Note: the PDK is modified. The flow below ran on IHP SG13G2 with a modified .lib file, in which the cells' delays, pin capacitances and power were randomly rescaled. The results are therefore not those of the original IHP SG13G2. The other PDK files (.lef, .gds, wire RC) are unchanged.

===== config.mk =====
export PLATFORM = ihp-sg13g2
export DESIGN_NAME = sk9822_frame_receiver
export DESIGN_NICKNAME = d
export VERILOG_FILES = /design/src/rtl/sk9822_pkg.sv /design/src/rtl/sync_edge_detect.sv /design/src/rtl/sk9822_frame_receiver.sv
export SDC_FILE = /design/constraint.sdc
export NUM_CORES = 1
export LEC_CHECK = 0
export ABC_AREA = 1
export BUFFER_PORTS_ARGS = -buffer_cell sg13g2_buf_2
export CORE_MARGIN = 20
export CORE_UTILIZATION = 45
export CTS_CLUSTER_DIAMETER = 150
export CTS_CLUSTER_SIZE = 7
export DETAILED_ROUTE_END_ITERATION = 10
export GPL_ROUTABILITY_DRIVEN = 1
export LIB_FILES = /design/modified/sg13g2_stdcell_typ_1p20V_25C.lib
export PLACE_DENSITY = 0.67
export SETUP_SLACK_MARGIN = 0.05
export SYNTH_ARGS = -nofsm -noshare
export SYNTH_HDL_FRONTEND = slang
export SYNTH_SLANG_ARGS = --single-unit

===== constraint.sdc =====
create_clock -name clk -period 2.2 [get_ports clk]
set_input_delay 0.33 -clock clk [delete_from_list [all_inputs] [get_ports clk]]
set_output_delay 0.33 -clock clk [all_outputs]
set_load 0.01 [all_outputs]

===== src/rtl/sk9822_pkg.sv =====
// Shared definitions for the SK9822 serial link: receiver FSM states,
// word geometry and the pixel-word field layout. The strip driver uses
// the same package so both ends agree on the framing.
package sk9822_pkg;

    localparam int WORD_W      = 32;
    localparam int START_ZEROS = 32;

    // Field positions inside a pixel word
    localparam int HDR_MSB = 31;
    localparam int HDR_LSB = 29;
    localparam int BRT_MSB = 28;
    localparam int BRT_LSB = 24;
    localparam int COL_MSB = 23;
    localparam int COL_LSB = 0;

    localparam logic [2:0] PIXEL_HEADER = 3'b111;

    typedef enum logic [1:0] {
        HUNT  = 2'd0,
        PIXEL = 2'd1,
        TAIL  = 2'd2
    } rx_state_t;

    // A word is a pixel only when its three top bits are all ones
    function automatic logic header_ok(input logic [WORD_W-1:0] w);
        return w[HDR_MSB:HDR_LSB] == PIXEL_HEADER;
    endfunction

endpackage


===== src/rtl/sync_edge_detect.sv =====
// Brings the asynchronous SK9822 clock and data into the clk domain and
// flags each rising serial-clock edge. Data goes through the same two
// flops as the clock so the sampled bit lines up with the detected edge.
module sync_edge_detect (
    input  logic clk,
    input  logic rst_n,
    input  logic sk9822_clk,
    input  logic sk9822_data,
    output logic bit_strobe,
    output logic bit_value
);

    logic clk_p0, clk_p1, clk_p2;
    logic data_p0, data_p1;

    // Two-flop synchronisers plus one history flop on the clock for edge detection
    always_ff @(posedge clk or negedge rst_n) begin
        if (!rst_n) begin
            clk_p0  <= 1'b0;
            clk_p1  <= 1'b0;
            clk_p2  <= 1'b0;
            data_p0 <= 1'b0;
            data_p1 <= 1'b0;
        end else begin
            clk_p0  <= sk9822_clk;
            clk_p1  <= clk_p0;
            clk_p2  <= clk_p1;
            data_p0 <= sk9822_data;
            data_p1 <= data_p0;
        end
    end

    assign bit_strobe = clk_p1 & ~clk_p2;
    assign bit_value  = data_p1;

endmodule


===== src/rtl/sk9822_frame_receiver.sv =====
// Receives an SK9822 frame stream: hunts for the 32-zero start frame,
// collects n_leds pixel words into a staging buffer and publishes the
// whole frame on data_rgb only once the last pixel has arrived. Bad
// headers and mid-frame stalls abort the frame and resynchronise.
module sk9822_frame_receiver
    import sk9822_pkg::*;
#(
    parameter int n_leds         = 13,
    parameter int timeout_cycles = 1024
) (
    input  logic                       clk,
    input  logic                       rst_n,
    input  logic                       sk9822_clk,
    input  logic                       sk9822_data,
    output logic                       pixel_valid,
    output logic [$clog2(n_leds)-1:0]  pixel_idx,
    output logic [31:0]                pixel_word,
    output logic                       frame_done,
    output logic                       frame_error,
    output logic [0:n_leds-1][31:0]    data_rgb
);

    localparam int IDX_W  = $clog2(n_leds);
    localparam int IDLE_W = $clog2(timeout_cycles + 1);

    localparam logic [IDX_W-1:0]  LAST_IDX   = IDX_W'(n_leds - 1);
    localparam logic [IDLE_W-1:0] IDLE_LIMIT = IDLE_W'(timeout_cycles - 1);
    localparam logic [4:0]        LAST_BIT   = 5'(WORD_W - 1);
    localparam logic [4:0]        LAST_ZERO  = 5'(START_ZEROS - 1);

    rx_state_t                  state;
    logic [4:0]                 bit_cnt;
    logic [4:0]                 zero_cnt;
    logic [IDX_W-1:0]           pix_cnt;
    logic [IDLE_W-1:0]          idle_cnt;
    logic [WORD_W-2:0]          shreg;
    logic [0:n_leds-1][31:0]    staging;

    logic                       bit_strobe;
    logic                       bit_value;
    logic                       timeout_fire;
    logic                       take_bit;
    logic                       skip_zero;
    logic                       shift_en;
    logic                       stage_wr;
    logic [WORD_W-1:0]          word_next;

    sync_edge_detect u_sync (
        .clk         (clk),
        .rst_n       (rst_n),
        .sk9822_clk  (sk9822_clk),
        .sk9822_data (sk9822_data),
        .bit_strobe  (bit_strobe),
        .bit_value   (bit_value)
    );

    // A timeout coinciding with an edge wins and the bit is dropped.
    // Leading zeros of an over-long start frame are swallowed until the
    // first header bit of pixel 0.
    always_comb begin
        timeout_fire = (idle_cnt == IDLE_LIMIT);
        take_bit     = bit_strobe & ~timeout_fire;
        skip_zero    = (pix_cnt == '0) && (bit_cnt == '0) && !bit_value;
        shift_en     = take_bit && (state == PIXEL) && !skip_zero;
        word_next    = {shreg, bit_value};
        stage_wr     = shift_en && (bit_cnt == LAST_BIT) && header_ok(word_next);
    end

    // Shift register and staging buffer carry data only, so they are not reset
    always_ff @(posedge clk) begin
        if (shift_en)
            shreg <= word_next[WORD_W-2:0];
        if (stage_wr)
            staging[pix_cnt] <= word_next;
    end

    // Framing FSM, idle watchdog and registered output pulses
    always_ff @(posedge clk or negedge rst_n) begin
        if (!rst_n) begin
            state       <= HUNT;
            bit_cnt     <= '0;
            zero_cnt    <= '0;
            pix_cnt     <= '0;
            idle_cnt    <= '0;
            pixel_valid <= 1'b0;
            pixel_idx   <= '0;
            pixel_word  <= '0;
            frame_done  <= 1'b0;
            frame_error <= 1'b0;
            data_rgb    <= '0;
        end else begin
            pixel_valid <= 1'b0;
            frame_done  <= 1'b0;
            frame_error <= 1'b0;

            if (timeout_fire) begin
                if (state == PIXEL && (bit_cnt != '0 || pix_cnt != '0))
                    frame_error <= 1'b1;
                state    <= HUNT;
                bit_cnt  <= '0;
                pix_cnt  <= '0;
                zero_cnt <= '0;
                idle_cnt <= '0;
            end else begin
                idle_cnt <= bit_strobe ? '0 : idle_cnt + 1'b1;

                if (bit_strobe) begin
                    case (state)
                        HUNT, TAIL: begin
                            if (bit_value) begin
                                zero_cnt <= '0;
                            end else if (zero_cnt == LAST_ZERO) begin
                                zero_cnt <= '0;
                                bit_cnt  <= '0;
                                pix_cnt  <= '0;
                                state    <= PIXEL;
                            end else begin
                                zero_cnt <= zero_cnt + 1'b1;
                            end
                        end
                        PIXEL: begin
                            if (!skip_zero) begin
                                bit_cnt <= bit_cnt + 1'b1;
                                if (bit_cnt == LAST_BIT) begin
                                    if (header_ok(word_next)) begin
                                        pixel_valid <= 1'b1;
                                        pixel_idx   <= pix_cnt;
                                        pixel_word  <= word_next;
                                        if (pix_cnt == LAST_IDX) begin
                                            frame_done <= 1'b1;
                                            data_rgb   <= staging;
                                            data_rgb[n_leds-1] <= word_next;
                                            pix_cnt    <= '0;
                                            zero_cnt   <= '0;
                                            state      <= TAIL;
                                        end else begin
                                            pix_cnt <= pix_cnt + 1'b1;
                                        end
                                    end else begin
                                        frame_error <= 1'b1;
                                        pix_cnt     <= '0;
                                        zero_cnt    <= '0;
                                        state       <= HUNT;
                                    end
                                end
                            end
                        end
                        default: state <= HUNT;
                    endcase
                end
            end
        end
    end

endmodule


===== ihp-sg13g2_excerpts/config.mk =====
# From ihp-sg13g2/config.mk (excerpt)
# The design's config.mk overrides what is set with ?=.
export DONT_USE_CELLS += \
sg13g2_lgcp_1 \
sg13g2_sighold \
sg13g2_slgcp_1 \
sg13g2_dfrbp_2
export MIN_ROUTING_LAYER    ?= Metal2
export MAX_ROUTING_LAYER    ?= Metal5

===== ihp-sg13g2_excerpts/tech.lef =====
# From ihp-sg13g2/lef/sg13g2_tech.lef (excerpt)
LAYER Metal2
  TYPE ROUTING ;
  DIRECTION VERTICAL ;
  PITCH 0.48 ;
  WIDTH 0.20 ;
END Metal2
LAYER Metal3
  TYPE ROUTING ;
  DIRECTION HORIZONTAL ;
  PITCH 0.42 ;
  WIDTH 0.20 ;
END Metal3
LAYER Metal4
  TYPE ROUTING ;
  DIRECTION VERTICAL ;
  PITCH 0.48 ;
  WIDTH 0.20 ;
END Metal4
LAYER Metal5
  TYPE ROUTING ;
  DIRECTION HORIZONTAL ;
  PITCH 0.42 ;
  WIDTH 0.20 ;
END Metal5
# From ihp-sg13g2/lef/sg13g2_stdcell.lef (excerpt)
SITE CoreSite
  CLASS CORE ;
  SIZE 0.48 BY 3.78 ;
END CoreSite

===== ihp-sg13g2_excerpts/setRC.tcl =====
# From ihp-sg13g2/setRC.tcl (excerpt)
# kohm/um and pF/um, for estimates until the routed wires are extracted.
set_layer_rc -layer Metal2 -resistance 2.53519E-03 -capacitance 1.69121E-04
set_layer_rc -layer Metal3 -resistance 1.54329E-03 -capacitance 1.82832E-04
set_layer_rc -layer Metal4 -resistance 6.31424E-04 -capacitance 1.66454E-04
set_layer_rc -layer Metal5 -resistance 6.84051E-04 -capacitance 8.57431E-05
set_wire_rc -signal -resistance 2.07259E-03 -capacitance 1.73072E-04
set_wire_rc -clock -resistance 2.48603E-03 -capacitance 1.44812E-04

===== ihp-sg13g2_excerpts/modified/cells.lib =====
/* modified .lib (not the original values) */
/* Excerpt of the modified library that the flow read. Cells: for some kinds of gate, the type with
   the most instances after synthesis of the first run. It also covers part of the worst setup path
   after synthesis of the first run. Delay tables are given for some arcs of that path, cut to the
   rows and columns near its slews and loads. Further tables are examples, with their first few
   index points only. Everything else is left out. */
/* /design/modified/sg13g2_stdcell_typ_1p20V_25C.lib (modified) */
library (sg13g2_stdcell_typ_1p20V_25C) {
  delay_model : table_lookup;
  capacitive_load_unit (1,pf);
  leakage_power_unit : "1pW";
  time_unit : "1ns";
  voltage_unit : "1V";
  nom_voltage : 1.2;
  power_lut_template (POWER_7x7ds1) {
    variable_1 : input_transition_time;
    variable_2 : total_output_net_capacitance;
  }
  lu_table_template (TIMING_DELAY_7x7ds1) {
    variable_1 : input_net_transition;
    variable_2 : total_output_net_capacitance;
  }
  power_lut_template (passive_POWER_7x1ds1) {
    variable_1 : input_transition_time;
  }
  cell (sg13g2_and2_1) {
    area : 9.072;
    cell_leakage_power : 195.406;
    pin (X) {
      direction : "output";
      function : "(A*B)";
      timing () {
        related_pin : "A";
        timing_sense : positive_unate;
        timing_type : combinational;
        cell_fall (TIMING_DELAY_7x7ds1) {
          index_1 ("0.0186, 0.0966, 0.174");
          index_2 ("0.001, 0.0234");
          values ( \
            "0.0304455, 0.0606409", \
            "0.0485663, 0.0795145", \
            "0.0598606, 0.0916742" \
          );
        }
      }
    }
    pin (A) {
      direction : "input";
      capacitance : 0.00259341;
    }
    pin (B) {
      direction : "input";
      capacitance : 0.00258684;
    }
  }
  cell (sg13g2_buf_1) {
    area : 7.2576;
    cell_leakage_power : 201.88;
    pin (X) {
      direction : "output";
      function : "A";
    }
    pin (A) {
      direction : "input";
      capacitance : 0.00226339;
    }
  }
  cell (sg13g2_buf_16) {
    area : 45.36;
    pin (X) {
      direction : "output";
      function : "A";
      timing () {
        related_pin : "A";
        timing_sense : positive_unate;
        timing_type : combinational;
        cell_rise (TIMING_DELAY_7x7ds1) {
          index_1 ("0.0186, 0.0966");
          index_2 ("0.001, 0.3744");
          values ( \
            "0.0526114, 0.122145", \
            "0.0879934, 0.158649" \
          );
        }
      }
    }
    pin (A) {
      direction : "input";
      capacitance : 0.0170499;
    }
  }
  cell (sg13g2_dfrbpq_1) {
    area : 48.9888;
    cell_leakage_power : 689.197;
    pin (Q) {
      direction : "output";
      function : "IQ";
      timing () {
        related_pin : "CLK";
        timing_sense : non_unate;
        timing_type : rising_edge;
        cell_rise (TIMING_DELAY_7x7ds1) {
          index_1 ("0.0186, 0.0966");
          index_2 ("0.001, 0.0234");
          values ( \
            "0.131302, 0.186107", \
            "0.162862, 0.21815" \
          );
        }
      }
    }
    pin (CLK) {
      direction : "input";
      capacitance : 0.0034621;
      internal_power () {
        rise_power (passive_POWER_7x1ds1) {
          index_1 ("0.0186, 0.0966");
          values ( \
            "0.0128143, 0.0123662" \
          );
        }
      }
    }
    pin (D) {
      direction : "input";
      capacitance : 0.00177452;
    }
    pin (RESET_B) {
      direction : "input";
      capacitance : 0.00635832;
    }
    ff (IQ,IQN) {
      clear : "RESET_B'";
      clocked_on : "CLK";
      next_state : "D";
    }
  }
  cell (sg13g2_inv_1) {
    area : 5.4432;
    cell_leakage_power : 174.519;
    pin (Y) {
      direction : "output";
      function : "!(A)";
    }
    pin (A) {
      direction : "input";
      capacitance : 0.00378503;
    }
  }
  cell (sg13g2_inv_2) {
    area : 7.2576;
    pin (Y) {
      direction : "output";
      function : "!(A)";
      timing () {
        related_pin : "A";
        timing_sense : negative_unate;
        timing_type : combinational;
        cell_rise (TIMING_DELAY_7x7ds1) {
          index_1 ("0.0186, 0.0966");
          index_2 ("0.001, 0.0468");
          values ( \
            "0.0121596, 0.0573254", \
            "0.0228912, 0.0861669" \
          );
        }
      }
    }
    pin (A) {
      direction : "input";
      capacitance : 0.00749084;
    }
  }
  cell (sg13g2_mux2_1) {
    area : 18.144;
    cell_leakage_power : 591.214;
    pin (X) {
      direction : "output";
      function : "(!S*A0)+(S*A1)";
      timing () {
        related_pin : "A0";
        timing_sense : positive_unate;
        timing_type : combinational;
        cell_rise (TIMING_DELAY_7x7ds1) {
          index_1 ("0.0186, 0.0966, 0.174");
          index_2 ("0.001, 0.0234, 0.039");
          values ( \
            "0.0451022, 0.0854183, 0.11076", \
            "0.0653764, 0.105882, 0.131279", \
            "0.0791729, 0.120189, 0.145667" \
          );
        }
      }
    }
    pin (A0) {
      direction : "input";
      capacitance : 0.00361472;
    }
    pin (A1) {
      direction : "input";
      capacitance : 0.00374999;
    }
    pin (S) {
      direction : "input";
      capacitance : 0.0065654;
    }
  }
  cell (sg13g2_nand2_1) {
    area : 7.2576;
    cell_leakage_power : 125.118;
    pin (Y) {
      direction : "output";
      function : "!(A*B)";
      internal_power () {
        related_pin : "B";
        rise_power (POWER_7x7ds1) {
          index_1 ("0.0186, 0.0966");
          index_2 ("0.001, 0.0234");
          values ( \
            "0.00232096, 0.00249651", \
            "0.00213945, 0.00233454" \
          );
        }
      }
    }
    pin (A) {
      direction : "input";
      capacitance : 0.0034054;
    }
    pin (B) {
      direction : "input";
      capacitance : 0.00351418;
    }
  }
  cell (sg13g2_nand2_2) {
    area : 10.8864;
    pin (Y) {
      direction : "output";
      function : "!(A*B)";
      timing () {
        related_pin : "A";
        timing_sense : negative_unate;
        timing_type : combinational;
        cell_rise (TIMING_DELAY_7x7ds1) {
          index_1 ("0.0186, 0.0966");
          index_2 ("0.001, 0.0468");
          values ( \
            "0.0134936, 0.0572174", \
            "0.0257215, 0.0853723" \
          );
        }
      }
    }
    pin (A) {
      direction : "input";
      capacitance : 0.00659811;
    }
    pin (B) {
      direction : "input";
      capacitance : 0.00674149;
    }
  }
  cell (sg13g2_nand4_1) {
    area : 10.8864;
    pin (Y) {
      direction : "output";
      function : "!(A*B*C*D)";
      timing () {
        related_pin : "A";
        timing_sense : negative_unate;
        timing_type : combinational;
        cell_fall (TIMING_DELAY_7x7ds1) {
          index_1 ("0.0186, 0.0966");
          index_2 ("0.001, 0.0234");
          values ( \
            "0.0377139, 0.155899", \
            "0.0549673, 0.177871" \
          );
        }
      }
    }
    pin (A) {
      direction : "input";
      capacitance : 0.00338782;
    }
    pin (B) {
      direction : "input";
      capacitance : 0.0035522;
    }
    pin (C) {
      direction : "input";
      capacitance : 0.0035743;
    }
    pin (D) {
      direction : "input";
      capacitance : 0.00353922;
    }
  }
  cell (sg13g2_nor2_1) {
    area : 7.2576;
    cell_leakage_power : 125.214;
    pin (Y) {
      direction : "output";
      function : "!(A+B)";
      timing () {
        related_pin : "A";
        timing_sense : negative_unate;
        timing_type : combinational;
        cell_rise (TIMING_DELAY_7x7ds1) {
          index_1 ("0.0186, 0.0966");
          index_2 ("0.001, 0.0234, 0.039");
          values ( \
            "0.04027, 0.166, 0.252188", \
            "0.0629862, 0.195878, 0.282356" \
          );
        }
      }
    }
    pin (A) {
      direction : "input";
      capacitance : 0.00450021;
    }
    pin (B) {
      direction : "input";
      capacitance : 0.00432021;
    }
  }
  cell (sg13g2_o21ai_1) {
    area : 9.072;
    cell_leakage_power : 327.998;
    pin (Y) {
      direction : "output";
      function : "!((A1+A2)*B1)";
      timing () {
        related_pin : "A2";
        timing_sense : negative_unate;
        timing_type : combinational;
        cell_fall (TIMING_DELAY_7x7ds1) {
          index_1 ("0.0186, 0.0966");
          index_2 ("0.001, 0.0234");
          values ( \
            "0.0271325, 0.0922344", \
            "0.0431703, 0.116431" \
          );
        }
      }
      internal_power () {
        related_pin : "B1";
        rise_power (POWER_7x7ds1) {
          index_1 ("0.0186, 0.0966, 0.174");
          index_2 ("0.001, 0.0234, 0.039");
          values ( \
            "0.00262373, 0.00341938, 0.00340757", \
            "0.00238613, 0.00305371, 0.00311408", \
            "0.00261584, 0.0028296, 0.00304085" \
          );
        }
      }
    }
    pin (A1) {
      direction : "input";
      capacitance : 0.00418072;
    }
    pin (A2) {
      direction : "input";
      capacitance : 0.00414234;
    }
    pin (B1) {
      direction : "input";
      capacitance : 0.00397994;
    }
  }
  cell (sg13g2_or2_1) {
    area : 9.072;
    cell_leakage_power : 311.365;
    pin (X) {
      direction : "output";
      function : "(A+B)";
      timing () {
        related_pin : "A";
        timing_sense : positive_unate;
        timing_type : combinational;
        cell_rise (TIMING_DELAY_7x7ds1) {
          index_1 ("0.0186, 0.0966, 0.174");
          index_2 ("0.001, 0.0234, 0.039");
          values ( \
            "0.032129, 0.0697344, 0.0944912", \
            "0.0533123, 0.091216, 0.116003", \
            "0.0669733, 0.105372, 0.130136" \
          );
        }
      }
    }
    pin (A) {
      direction : "input";
      capacitance : 0.00353031;
    }
    pin (B) {
      direction : "input";
      capacitance : 0.00328488;
    }
  }
  cell (sg13g2_tiehi) {
    area : 7.2576;
    cell_leakage_power : 84.1958;
    pin (L_HI) {
      direction : "output";
      function : "1";
    }
  }
  cell (sg13g2_xnor2_1) {
    area : 14.5152;
    cell_leakage_power : 383.691;
    pin (Y) {
      direction : "output";
      function : "!(A^B)";
      timing () {
        related_pin : "A";
        timing_sense : non_unate;
        timing_type : combinational;
        cell_rise (TIMING_DELAY_7x7ds1) {
          index_1 ("0.0186, 0.0966, 0.174");
          index_2 ("0.001, 0.0234, 0.039");
          values ( \
            "0.0337256, 0.115577, 0.171335", \
            "0.0508014, 0.135521, 0.191505", \
            "0.0614093, 0.152748, 0.209215" \
          );
        }
      }
    }
    pin (A) {
      direction : "input";
      capacitance : 0.00624019;
    }
    pin (B) {
      direction : "input";
      capacitance : 0.00564802;
    }
  }
}

The following results are with the modified .lib, not the original.
# ---- Use of the excerpt's cells after synthesis of the first run
# cell n area_um2
set synth_cells_by_type {}
lappend synth_cells_by_type {nand2_1 1217 8832.5}
lappend synth_cells_by_type {dfrbpq_1 902 44187.9}
lappend synth_cells_by_type {o21ai_1 516 4681.2}
lappend synth_cells_by_type {inv_1 435 2367.8}
lappend synth_cells_by_type {nand4_1 323 3516.3}
lappend synth_cells_by_type {buf_1 134 972.5}
lappend synth_cells_by_type {buf_16 52 2358.7}
lappend synth_cells_by_type {nor2_1 24 174.2}
lappend synth_cells_by_type {and2_1 10 90.7}
lappend synth_cells_by_type {mux2_1 3 54.4}
lappend synth_cells_by_type {xnor2_1 3 43.5}
lappend synth_cells_by_type {nand2_2 2 21.8}
lappend synth_cells_by_type {or2_1 2 18.1}
lappend synth_cells_by_type {inv_2 2 14.5}
lappend synth_cells_by_type {tiehi 1 7.3}
lappend synth_cells_by_type {{other types (13)} 233 3429.2}
lappend synth_cells_by_type {total 3859 70770.7}

# ---- Worst setup path after synthesis of the first run, arc by arc
# No wires, ideal clock.
dict set report synth_path_start {
  path_type {register to register}
  launch_clk_at_ns 0.0000
}
# cell arc edges input_transition_ns output_load_pF arc_delay_ns t_out_ns
set synth_arcs {}
lappend synth_arcs {dfrbpq_1 {CLK -> Q} {rise -> rise} 0.0000 0.0142 0.1559 0.1559}
lappend synth_arcs {and3_2 {B -> X} {rise -> rise} 0.0568 0.0087 0.0821 0.2380}
lappend synth_arcs {buf_8 {A -> X} {rise -> rise} 0.0243 0.0156 0.0605 0.2985}
lappend synth_arcs {nand4_1 {A -> Y} {rise -> fall} 0.0204 0.0074 0.0717 0.3702}
lappend synth_arcs {inv_2 {A -> Y} {fall -> rise} 0.0788 0.0149 0.0384 0.4085}
lappend synth_arcs {and3_2 {A -> X} {rise -> rise} 0.0324 0.0087 0.0719 0.4804}
lappend synth_arcs {buf_8 {A -> X} {rise -> rise} 0.0242 0.0157 0.0605 0.5409}
lappend synth_arcs {nand4_1 {A -> Y} {rise -> fall} 0.0204 0.0036 0.0516 0.5925}
lappend synth_arcs {buf_4 {A -> X} {fall -> fall} 0.0530 0.0298 0.0931 0.6856}
lappend synth_arcs {and3_2 {A -> X} {fall -> fall} 0.0360 0.0084 0.0500 0.7355}
lappend synth_arcs {buf_8 {A -> X} {fall -> fall} 0.0166 0.0163 0.0634 0.7990}
lappend synth_arcs {and2_1 {A -> X} {fall -> fall} 0.0204 0.0084 0.0409 0.8398}
lappend synth_arcs {buf_8 {A -> X} {fall -> fall} 0.0199 0.0418 0.0733 0.9132}
lappend synth_arcs {nand2_2 {A -> Y} {fall -> rise} 0.0292 0.0173 0.0315 0.9447}
lappend synth_arcs {buf_16 {A -> X} {rise -> rise} 0.0324 0.1040 0.0781 1.0228}
lappend synth_arcs {buf_16 {A -> X} {rise -> rise} 0.0376 0.1128 0.0822 1.1049}
lappend synth_arcs {buf_16 {A -> X} {rise -> rise} 0.0398 0.1387 0.0880 1.1929}
lappend synth_arcs {buf_16 {A -> X} {rise -> rise} 0.0458 0.0473 0.0736 1.2665}
lappend synth_arcs {o21ai_1 {A2 -> Y} {rise -> fall} 0.0253 0.0018 0.0308 1.2973}
dict set report synth_path_end {
  arrival_ns 1.2973
  required_time_ns 2.1004
  path_slack_ns 0.8031
}

The following results are with the modified .lib, not the original.
==> results of run 1 <==
## cell usage after synthesis (4+ instances only)
cell and n:
dfrbpq_1 902, nor2_1 24, nor2_2 4, and2_1 10
nand4_1 323, o21ai_1 516, buf_4 84, nand3b_1 8
buf_8 53, nand2b_1 9, nand3_1 25, and3_1 4
buf_1 134, inv_1 435, buf_16 52, nor3_1 6
buf_2 29, nand2_1 1217
## layout make-up
class / count / area (um^2) / area share [%]
Tie cell: 415 / 3010 / 3.58
Clock inverter: 1 / 5.44 / 0.00647
Timing Repair Buffer: 994 / 8270 / 9.83
Sequential cell: 902 / 44200 / 52.5
Clock buffer: 179 / 8120 / 9.65
Multi-Input combinational cell: 2167 / 18100 / 21.6
Inverter: 437 / 2380 / 2.83
## routing by layer
layer   share of wire [%]  GRT usage, %  up-vias
Metal4                2.8         0.149       10
Metal2                 51          25.2    13431
Metal3                 46          17.7      589
Metal5               0.15        0.0498        -
Metal1                  -             -    15142
## power groups by stage
stage / clock, mW / combinational (mW) / sequential [mW]
3_3_place_gp: 0 / 0.333 / 26.0
4_1_cts: 23.2 / 0.342 / 25.8
3_5_place_dp: 0 / 0.336 / 26.0
2_1_floorplan: 0 / 0.141 / 26.0
6_report: 23.1 / 0.355 / 25.8
5_1_grt: 23.8 / 0.390 / 25.8
## sequential cells by signal, indices dropped and copies added (netlist names), 2 cells and up
register,count
data_rgb,416
staging,384
pixel_word,32
shreg,31
idle_cnt,11
bit_cnt,5
zero_cnt,5
pix_cnt,4
pixel_idx,4
state,2
## worst paths after layout
check / from / endpoint / slack [ns] / cells after the start
setup / recovery: bit_cnt[0]$_DFFE_PN0P_ / staging[117]$_DFFE_PP_ / 0.38 / 18
hold / removal: u_sync.data_p0$_DFF_PN0_ / u_sync.bit_value$_DFF_PN0_ / 0.16 / 0
setup reg to reg: bit_cnt[0]$_DFFE_PN0P_ / staging[117]$_DFFE_PP_ / 0.38 / 18
hold reg to reg: u_sync.data_p0$_DFF_PN0_ / u_sync.bit_value$_DFF_PN0_ / 0.16 / 0
max in group asynchronous: rst_n / idle_cnt[3]$_DFF_PN0_ / 1.12 / 5
min in group asynchronous: rst_n / data_rgb[136]$_DFFE_PN0P_ / 0.45 / 2
## what timing repair did
action	4_1_cts	5_1_grt
hold buffers	2	0
endpoints found under the hold margin	2	0
setup buffers	0	0
## logic make-up (layout without fill, tap and decap cells)
kind of cell	count (synthesis)	count (layout)
AOI/OAI and AO/OA	516	516
xor gates and xnor gates	6	6
buffers and inverters	789	1611
DFF	902	902
muxes	3	3
other	1	415
and+or+nand+nor	1642	1642
==> results.ini, run 1 <==
[detailed_routing]
viasPerCell = 5.73
drc_errors = 0
wl_metal2_um = 81300
drt-total-wl_um = 160000
wl_metal3_um = 74100
wl_metal4_um = 4440
drtPass1Iterations = 5
vias = 29172
ant_nets = 0
drtIter0Drc = 1601
wl_per_cell_um = 31.4

[power_and_ir_drop]
leakagePower_nw = 7500
switching_share_pct = 12.3
pwr-share-seq_pct = 52.4
p_total_mw = 49.3
pwr_density_cell_nw_per_um2 = 586
intPower_mw = 43.2
combPwrFrac_pct = 0.7
clkPwrFrac_pct = 46.8
irDropWorstVdd_uv = 20900
power.switching_mw = 6.08

[worst_hold_path]
min_path_type = flop to flop

[sta]
drv_fanout = 1
max-slew-margin-rel_pct = 76.4
slew_viol_final = 0
setup_viol = 0
fin_ws_ns = 0.378
fin_skew_ns = 0.0152
setup_total_negative_slack_ns = 0
tightest_slew_ns = 0.591
rsz0062_at_grt = false
timing.final.crit_share_pct = 82.8
min_period_ns = 1.82
holdWs_ns = 0.161
hold_violations = 0
fmax_mhz = 549

[status]
failed_checks = max-fanout violations
outcome = complete, but fails checks

[synth]
yosys_warnings = 1
synth_cell_types = 28
yosys.area_share.simple_pct = 18.8
yosys.area.top_type = dfrbpq_1
ys.flop_type = dfrbpq_1
synth_compound_area_share_pct = 6.61
synth_comb_area_leader = simple AND/OR/NAND/NOR gates
synth-xor-area-share_pct = 0.123
synth_top_area_share_pct = 62.4
synthMuxAreaShare_pct = 0.0769
synth_seq_cells = 902
synth_seq_area_share_pct = 62.4
synthTopCellsByArea = dfrbpq_1, nand2_1, o21ai_1
syn_area_um2 = 70800
synth_cells = 3859
avgSynthCellArea_um2 = 18.3

[floorplan]
die_h_um = 437
die-area_um2 = 191000
die_w_um = 437
core_um2 = 156000
ios = 459
fp-row-count = 104
n_tap_cell = 0
initial_utilization_pct = 45.5

[placement]
gp_congestion = 0.571
hpwl_um = 123000
dp.cells = 4913
portBuffers = 458
pre_cts_ws_ns = 0.402
postPlaceCellArea_um2 = 75900

[setup_path]
cpPeakStageDelay_ns = 0.18
critical-path-top-delay-family = buffers and inverters
end_kind = flop
cp_slowest_cell = dfrbpq_1
cp_num_buf_inv = 9
crit_type = flop to flop
cp_data_arrival_time_ns = 2.11
cp_data_required_time_ns = 2.48
startpoint_type = flop
path_max_fanout = 8
crit_path_frequent_cell = inv_1
cp_cell_sequence = inv_1 > nor2_2 > inv_1 > nor2_2 > inv_1 > nor2_2 > and2_1 > nand2_1 > inv_1 > and2_1 > buf_8 > buf_1 > buf_2 > nand3_1 > buf_1 > buf_1 > nand2_1 > nand2_1

[clock_network]
postCtsResizedCells = 0
clkLatencyLatePin_ns = 0.38
cts_tree = built
numCtsBuffers = 178
cts-root-buf = buf_16
cts_max_level = 5
clockBufferDepth = 4
clock-sinks = 902
cts.clk_slew.worst_paths_ns = 0.02

[global_route]
grt_pass1_wl_um = 230000
antenna_found_initial = 0
first_global_vias = 29603
grt.total_usage_pct = 10.6
gr-total-overflow = 0
grt_max_degree = 17

[cells_and_area]
fin_nets = 5099
area_delta_synth_final_pct = 18.8
instances_no_fill = 5095
fin_area_um2 = 84100
final_common_cell = nand2_1
antennaDiodeCount = 0
layout_common_cells = nand2_1, dfrbpq_1, o21ai_1
drive_gt1_share_pct = 13.9
fillers = 8360
utilization_pct = 54.0

[run]
cap_violations = 0

Note: power is estimated with default switching activity, not from simulation.
==> run 2: changes to the inputs <==
- ABC_AREA: 1 -> 0
- PLACE_DENSITY: 0.67 -> 0.68
- clock period: 2.2 -> 1.75 ns (I/O delays scaled with it)
The following results are with the modified .lib, not the original.
==> run 2 against run 1 <==
The run still ends with max-fanout violations unresolved. First-iteration DRC count fell by 53%. Total power rose by 26%. Clock power rose by 25%. Die area fell by 8.4%. Largest power group unchanged.
==> results.ini, run 2 <==
[clock_network]
cts_max_level = 5  ; unchanged
numCtsBuffers = 178  ; unchanged
cts_tree = built
clkLatencyLatePin_ns = 0.38  ; about the same
clock-sinks = 902  ; unchanged
cts-root-buf = buf_16
clockBufferDepth = 4  ; unchanged
cts.clk_slew.worst_paths_ns = 0.02  ; about the same

[global_route]
first_global_vias = 21872  ; -26%
antenna_found_initial = 0  ; unchanged
grt_pass1_wl_um = 185000  ; -20%
gr-total-overflow = 0  ; unchanged
grt_max_degree = 17  ; unchanged
grt.total_usage_pct = 9.27  ; -1.3 points

[synth]
yosysMostFrequentCell = dfrbpq_1
synth_seq_area_share_pct = 68.8  ; +6.4 points
synth_top_area_share_pct = 68.8  ; +6.4 points
synth_cell_types = 32  ; +14%
synth_cells = 2155  ; -44%
synthTopCellsByArea = dfrbpq_1, mux2_1, buf_8
avgSynthCellArea_um2 = 29.8  ; +62%
syn_area_um2 = 64200  ; -9.3%
yosys.area.top_type = dfrbpq_1
ys.flop_type = dfrbpq_1
ys_top_cells_by_count = dfrbpq_1, mux2_1, buf_1
yosys_warnings = 1  ; unchanged
synth_seq_cells = 902  ; unchanged

[cells_and_area]
layout_common_cells = dfrbpq_1, mux2_1, buf_2
fillers = 6726  ; -20%
final_common_cell = dfrbpq_1
antennaDiodeCount = 0  ; unchanged
fin_nets = 3356  ; -34%
drive_gt1_share_pct = 22.3  ; +8.4 points
fin_area_um2 = 79700  ; -5.3%
area_delta_synth_final_pct = 24.1
instances_no_fill = 3352  ; -34%
reg_top3 = data_rgb x416, staging x384, pixel_word x32
top_register = data_rgb
largest_reg_flops = 416  ; unchanged

[sta]
fin_skew_ns = 0.0173  ; +0.00208 ns
drv_fanout = 1  ; unchanged
rsz0062_at_grt = true
hold_violations = 0  ; unchanged
fmax_mhz = 618  ; +13%
timing.final.crit_share_pct = 92.4  ; +9.6 points
setup_total_negative_slack_ns = 0  ; unchanged
min_period_ns = 1.62  ; -0.205 ns
slew_viol_final = 0  ; unchanged
max-slew-margin-rel_pct = 83.5  ; +7.1 points
tightest_slew_ns = 0.414  ; -0.178 ns
setup_viol = 0  ; unchanged
holdWs_ns = 0.169  ; +0.00733 ns

[power_and_ir_drop]
pwr-share-seq_pct = 52.6  ; +0.2 points
switching_share_pct = 12.2  ; -0.12 points
combPwrFrac_pct = 0.8  ; about the same
clkPwrFrac_pct = 46.6  ; -0.2 points
pwr_density_cell_nw_per_um2 = 777  ; +33%
irDropWorstVdd_uv = 41200  ; +97%
p_total_mw = 62.0  ; +26%
power.switching_mw = 7.57  ; +25%
leakagePower_nw = 6850  ; -8.6%
intPower_mw = 54.4  ; +26%

[detailed_routing]
drtPass1Iterations = 4  ; -1
viasPerCell = 5.85  ; +2.1%
wl_metal2_um = 65800  ; -19%
drc_errors = 0  ; unchanged
vias = 19601  ; -33%
wl_metal3_um = 59900  ; -19%
drt-total-wl_um = 128000  ; -20%
wl_metal4_um = 1790  ; -60%
wl_per_cell_um = 38.1  ; +21%
ant_nets = 0  ; unchanged
drtIter0Drc = 747  ; -53%

[floorplan]
ios = 459  ; unchanged
die_w_um = 418  ; -4.3%
core_um2 = 141000  ; -9.3%
fp-row-count = 99  ; -4.8%
die-area_um2 = 174000  ; -8.4%
die_h_um = 418  ; -4.3%
initial_utilization_pct = 45.5  ; about the same
n_tap_cell = 0  ; unchanged

[setup_path]
cp_data_arrival_time_ns = 1.89  ; -0.22 ns
crit_type = flop to flop
cp_slowest_cell = nor4_2
cp_cell_sequence = and3_1 > nand4_1 > nor4_2 > buf_8 > buf_8 > buf_2 > buf_1 > mux2_1
reg2reg_depth = 8  ; -10
cpPeakStageDelay_ns = 0.26  ; +0.08 ns
worst_r2r_endpoint = data_rgb[302]$_DFFE_PN0P_
end_kind = flop
critical_path_depth = 8  ; -10
endpoint = data_rgb[302]$_DFFE_PN0P_
r2r-start = bit_cnt[0]$_DFFE_PN0P_
cp_data_required_time_ns = 2.03  ; -0.45 ns
critical-path-top-delay-family = buffers and inverters
crit_path_frequent_cell = buf_8
startpoint_type = flop
critPathLaunch = bit_cnt[0]$_DFFE_PN0P_
path_max_fanout = 8  ; unchanged
r2r_setup_slack_ns = 0.13  ; -0.25 ns
cp_num_buf_inv = 4  ; -5

[status]
failed_checks = max-fanout violations
outcome = complete, but fails checks

[worst_hold_path]
min_path_type = flop to flop

[placement]
postPlaceCellArea_um2 = 71500  ; -5.8%
portBuffers = 458  ; unchanged
gp_congestion = 0.580  ; +1.6%
dp.cells = 3170  ; -35%
hpwl_um = 98300  ; -20%

[run]
cap_violations = 0  ; unchanged

run 2: kinds of logic (layout without fill, tap and decap cells):
| family | count (synthesis) | count (layout) | synth area share (%) |
|---|---|---|---|
| AO/OA/AOI/OAI | 43 | 43 | 0.653 |
| multiplexers | 824 | 824 | 23.3 |
| flip-flops | 902 | 902 | 68.8 |
| buffers and inverters | 214 | 997 | 4.68 |
| XOR/XNOR | 9 | 9 | 0.203 |
| other | 1 | 415 | 0.0113 |
| AND/OR/NAND/NOR | 162 | 162 | 2.34 |
run 2: worst min-delay path by stage:
stage                                        start                          to  slack (ns)  cells past startpoint
final                     u_sync.data_p0$_DFF_PN0_  u_sync.bit_value$_DFF_PN0_        0.17                      0
after global routing      u_sync.data_p0$_DFF_PN0_  u_sync.bit_value$_DFF_PN0_        0.18                      0
after CTS                 u_sync.data_p0$_DFF_PN0_  u_sync.bit_value$_DFF_PN0_        0.17                      0
after detailed placement  u_sync.data_p0$_DFF_PN0_  u_sync.bit_value$_DFF_PN0_        0.16                      0
after global placement    u_sync.data_p0$_DFF_PN0_  u_sync.bit_value$_DFF_PN0_        0.16                      0
after floorplan           u_sync.data_p0$_DFF_PN0_  u_sync.bit_value$_DFF_PN0_        0.15                      0
run 2: stage by stage:
step | util, % | worst slack (ns)
3_3_place_gp | 50.6 | 0.110
6_report | 56.4 | 0.132
3_5_place_dp | 50.6 | 0.0314
2_1_floorplan | - | 0.439
5_1_grt | 56.4 | 0.0307
4_1_cts | 56.4 | 0.0745
run 2: repair_timing:
| item | in CTS | in global routing |
|---|---|---|
| gates cloned | 0 | 0 |
| hold endpoints to repair | 2 | 0 |
| setup buffers | 0 | 0 |
| hold buffers | 2 | 0 |
| endpoints found under the setup margin | 8 | 75 |
| pin swaps | 0 | 0 |
| resized for setup | 1 | 2 |
run 2: area by class of cell:
type | instances | area, um^2 | share of cell area, %
clock buffers | 179 | 8120 | 10.2
tie cells | 415 | 3010 | 3.78
multi-input cells | 1038 | 17000 | 21.4
repair buffers | 805 | 7270 | 9.13
flip-flops and latches | 902 | 44200 | 55.4
clock inverters | 1 | 5.44 | 0.00683
inverters | 12 | 65.3 | 0.0820
run 2: power groups by stage:
stage | sequential (mW) | combinational, mW | clock (mW)
floorplan | 32.8 | 0.296 | 0
global placement | 32.8 | 0.467 | 0
detailed placement | 32.8 | 0.486 | 0
CTS | 32.6 | 0.493 | 29.0
global route | 32.6 | 0.560 | 29.8
finish | 32.6 | 0.510 | 28.9
run 2: layer usage:
| metal | global-route usage, % | up-vias | share of wire, % |
|---|---|---|---|
| Metal1 | - | 10217 | - |
| Metal2 | 21.5 | 9133 | 52 |
| Metal3 | 15.9 | 247 | 47 |
| Metal4 | 0.154 | 4 | 1.4 |
| Metal5 | 0.0135 | - | 0.045 |
run 2: worst reg2reg max path, stage by stage (launching register included):
cell      delay, ns
dfrbpq_1       0.22
and3_1         0.12
nand4_1        0.18
nor4_2         0.26
buf_8          0.17
buf_8          0.11
buf_2          0.09
buf_1          0.25
mux2_1         0.13
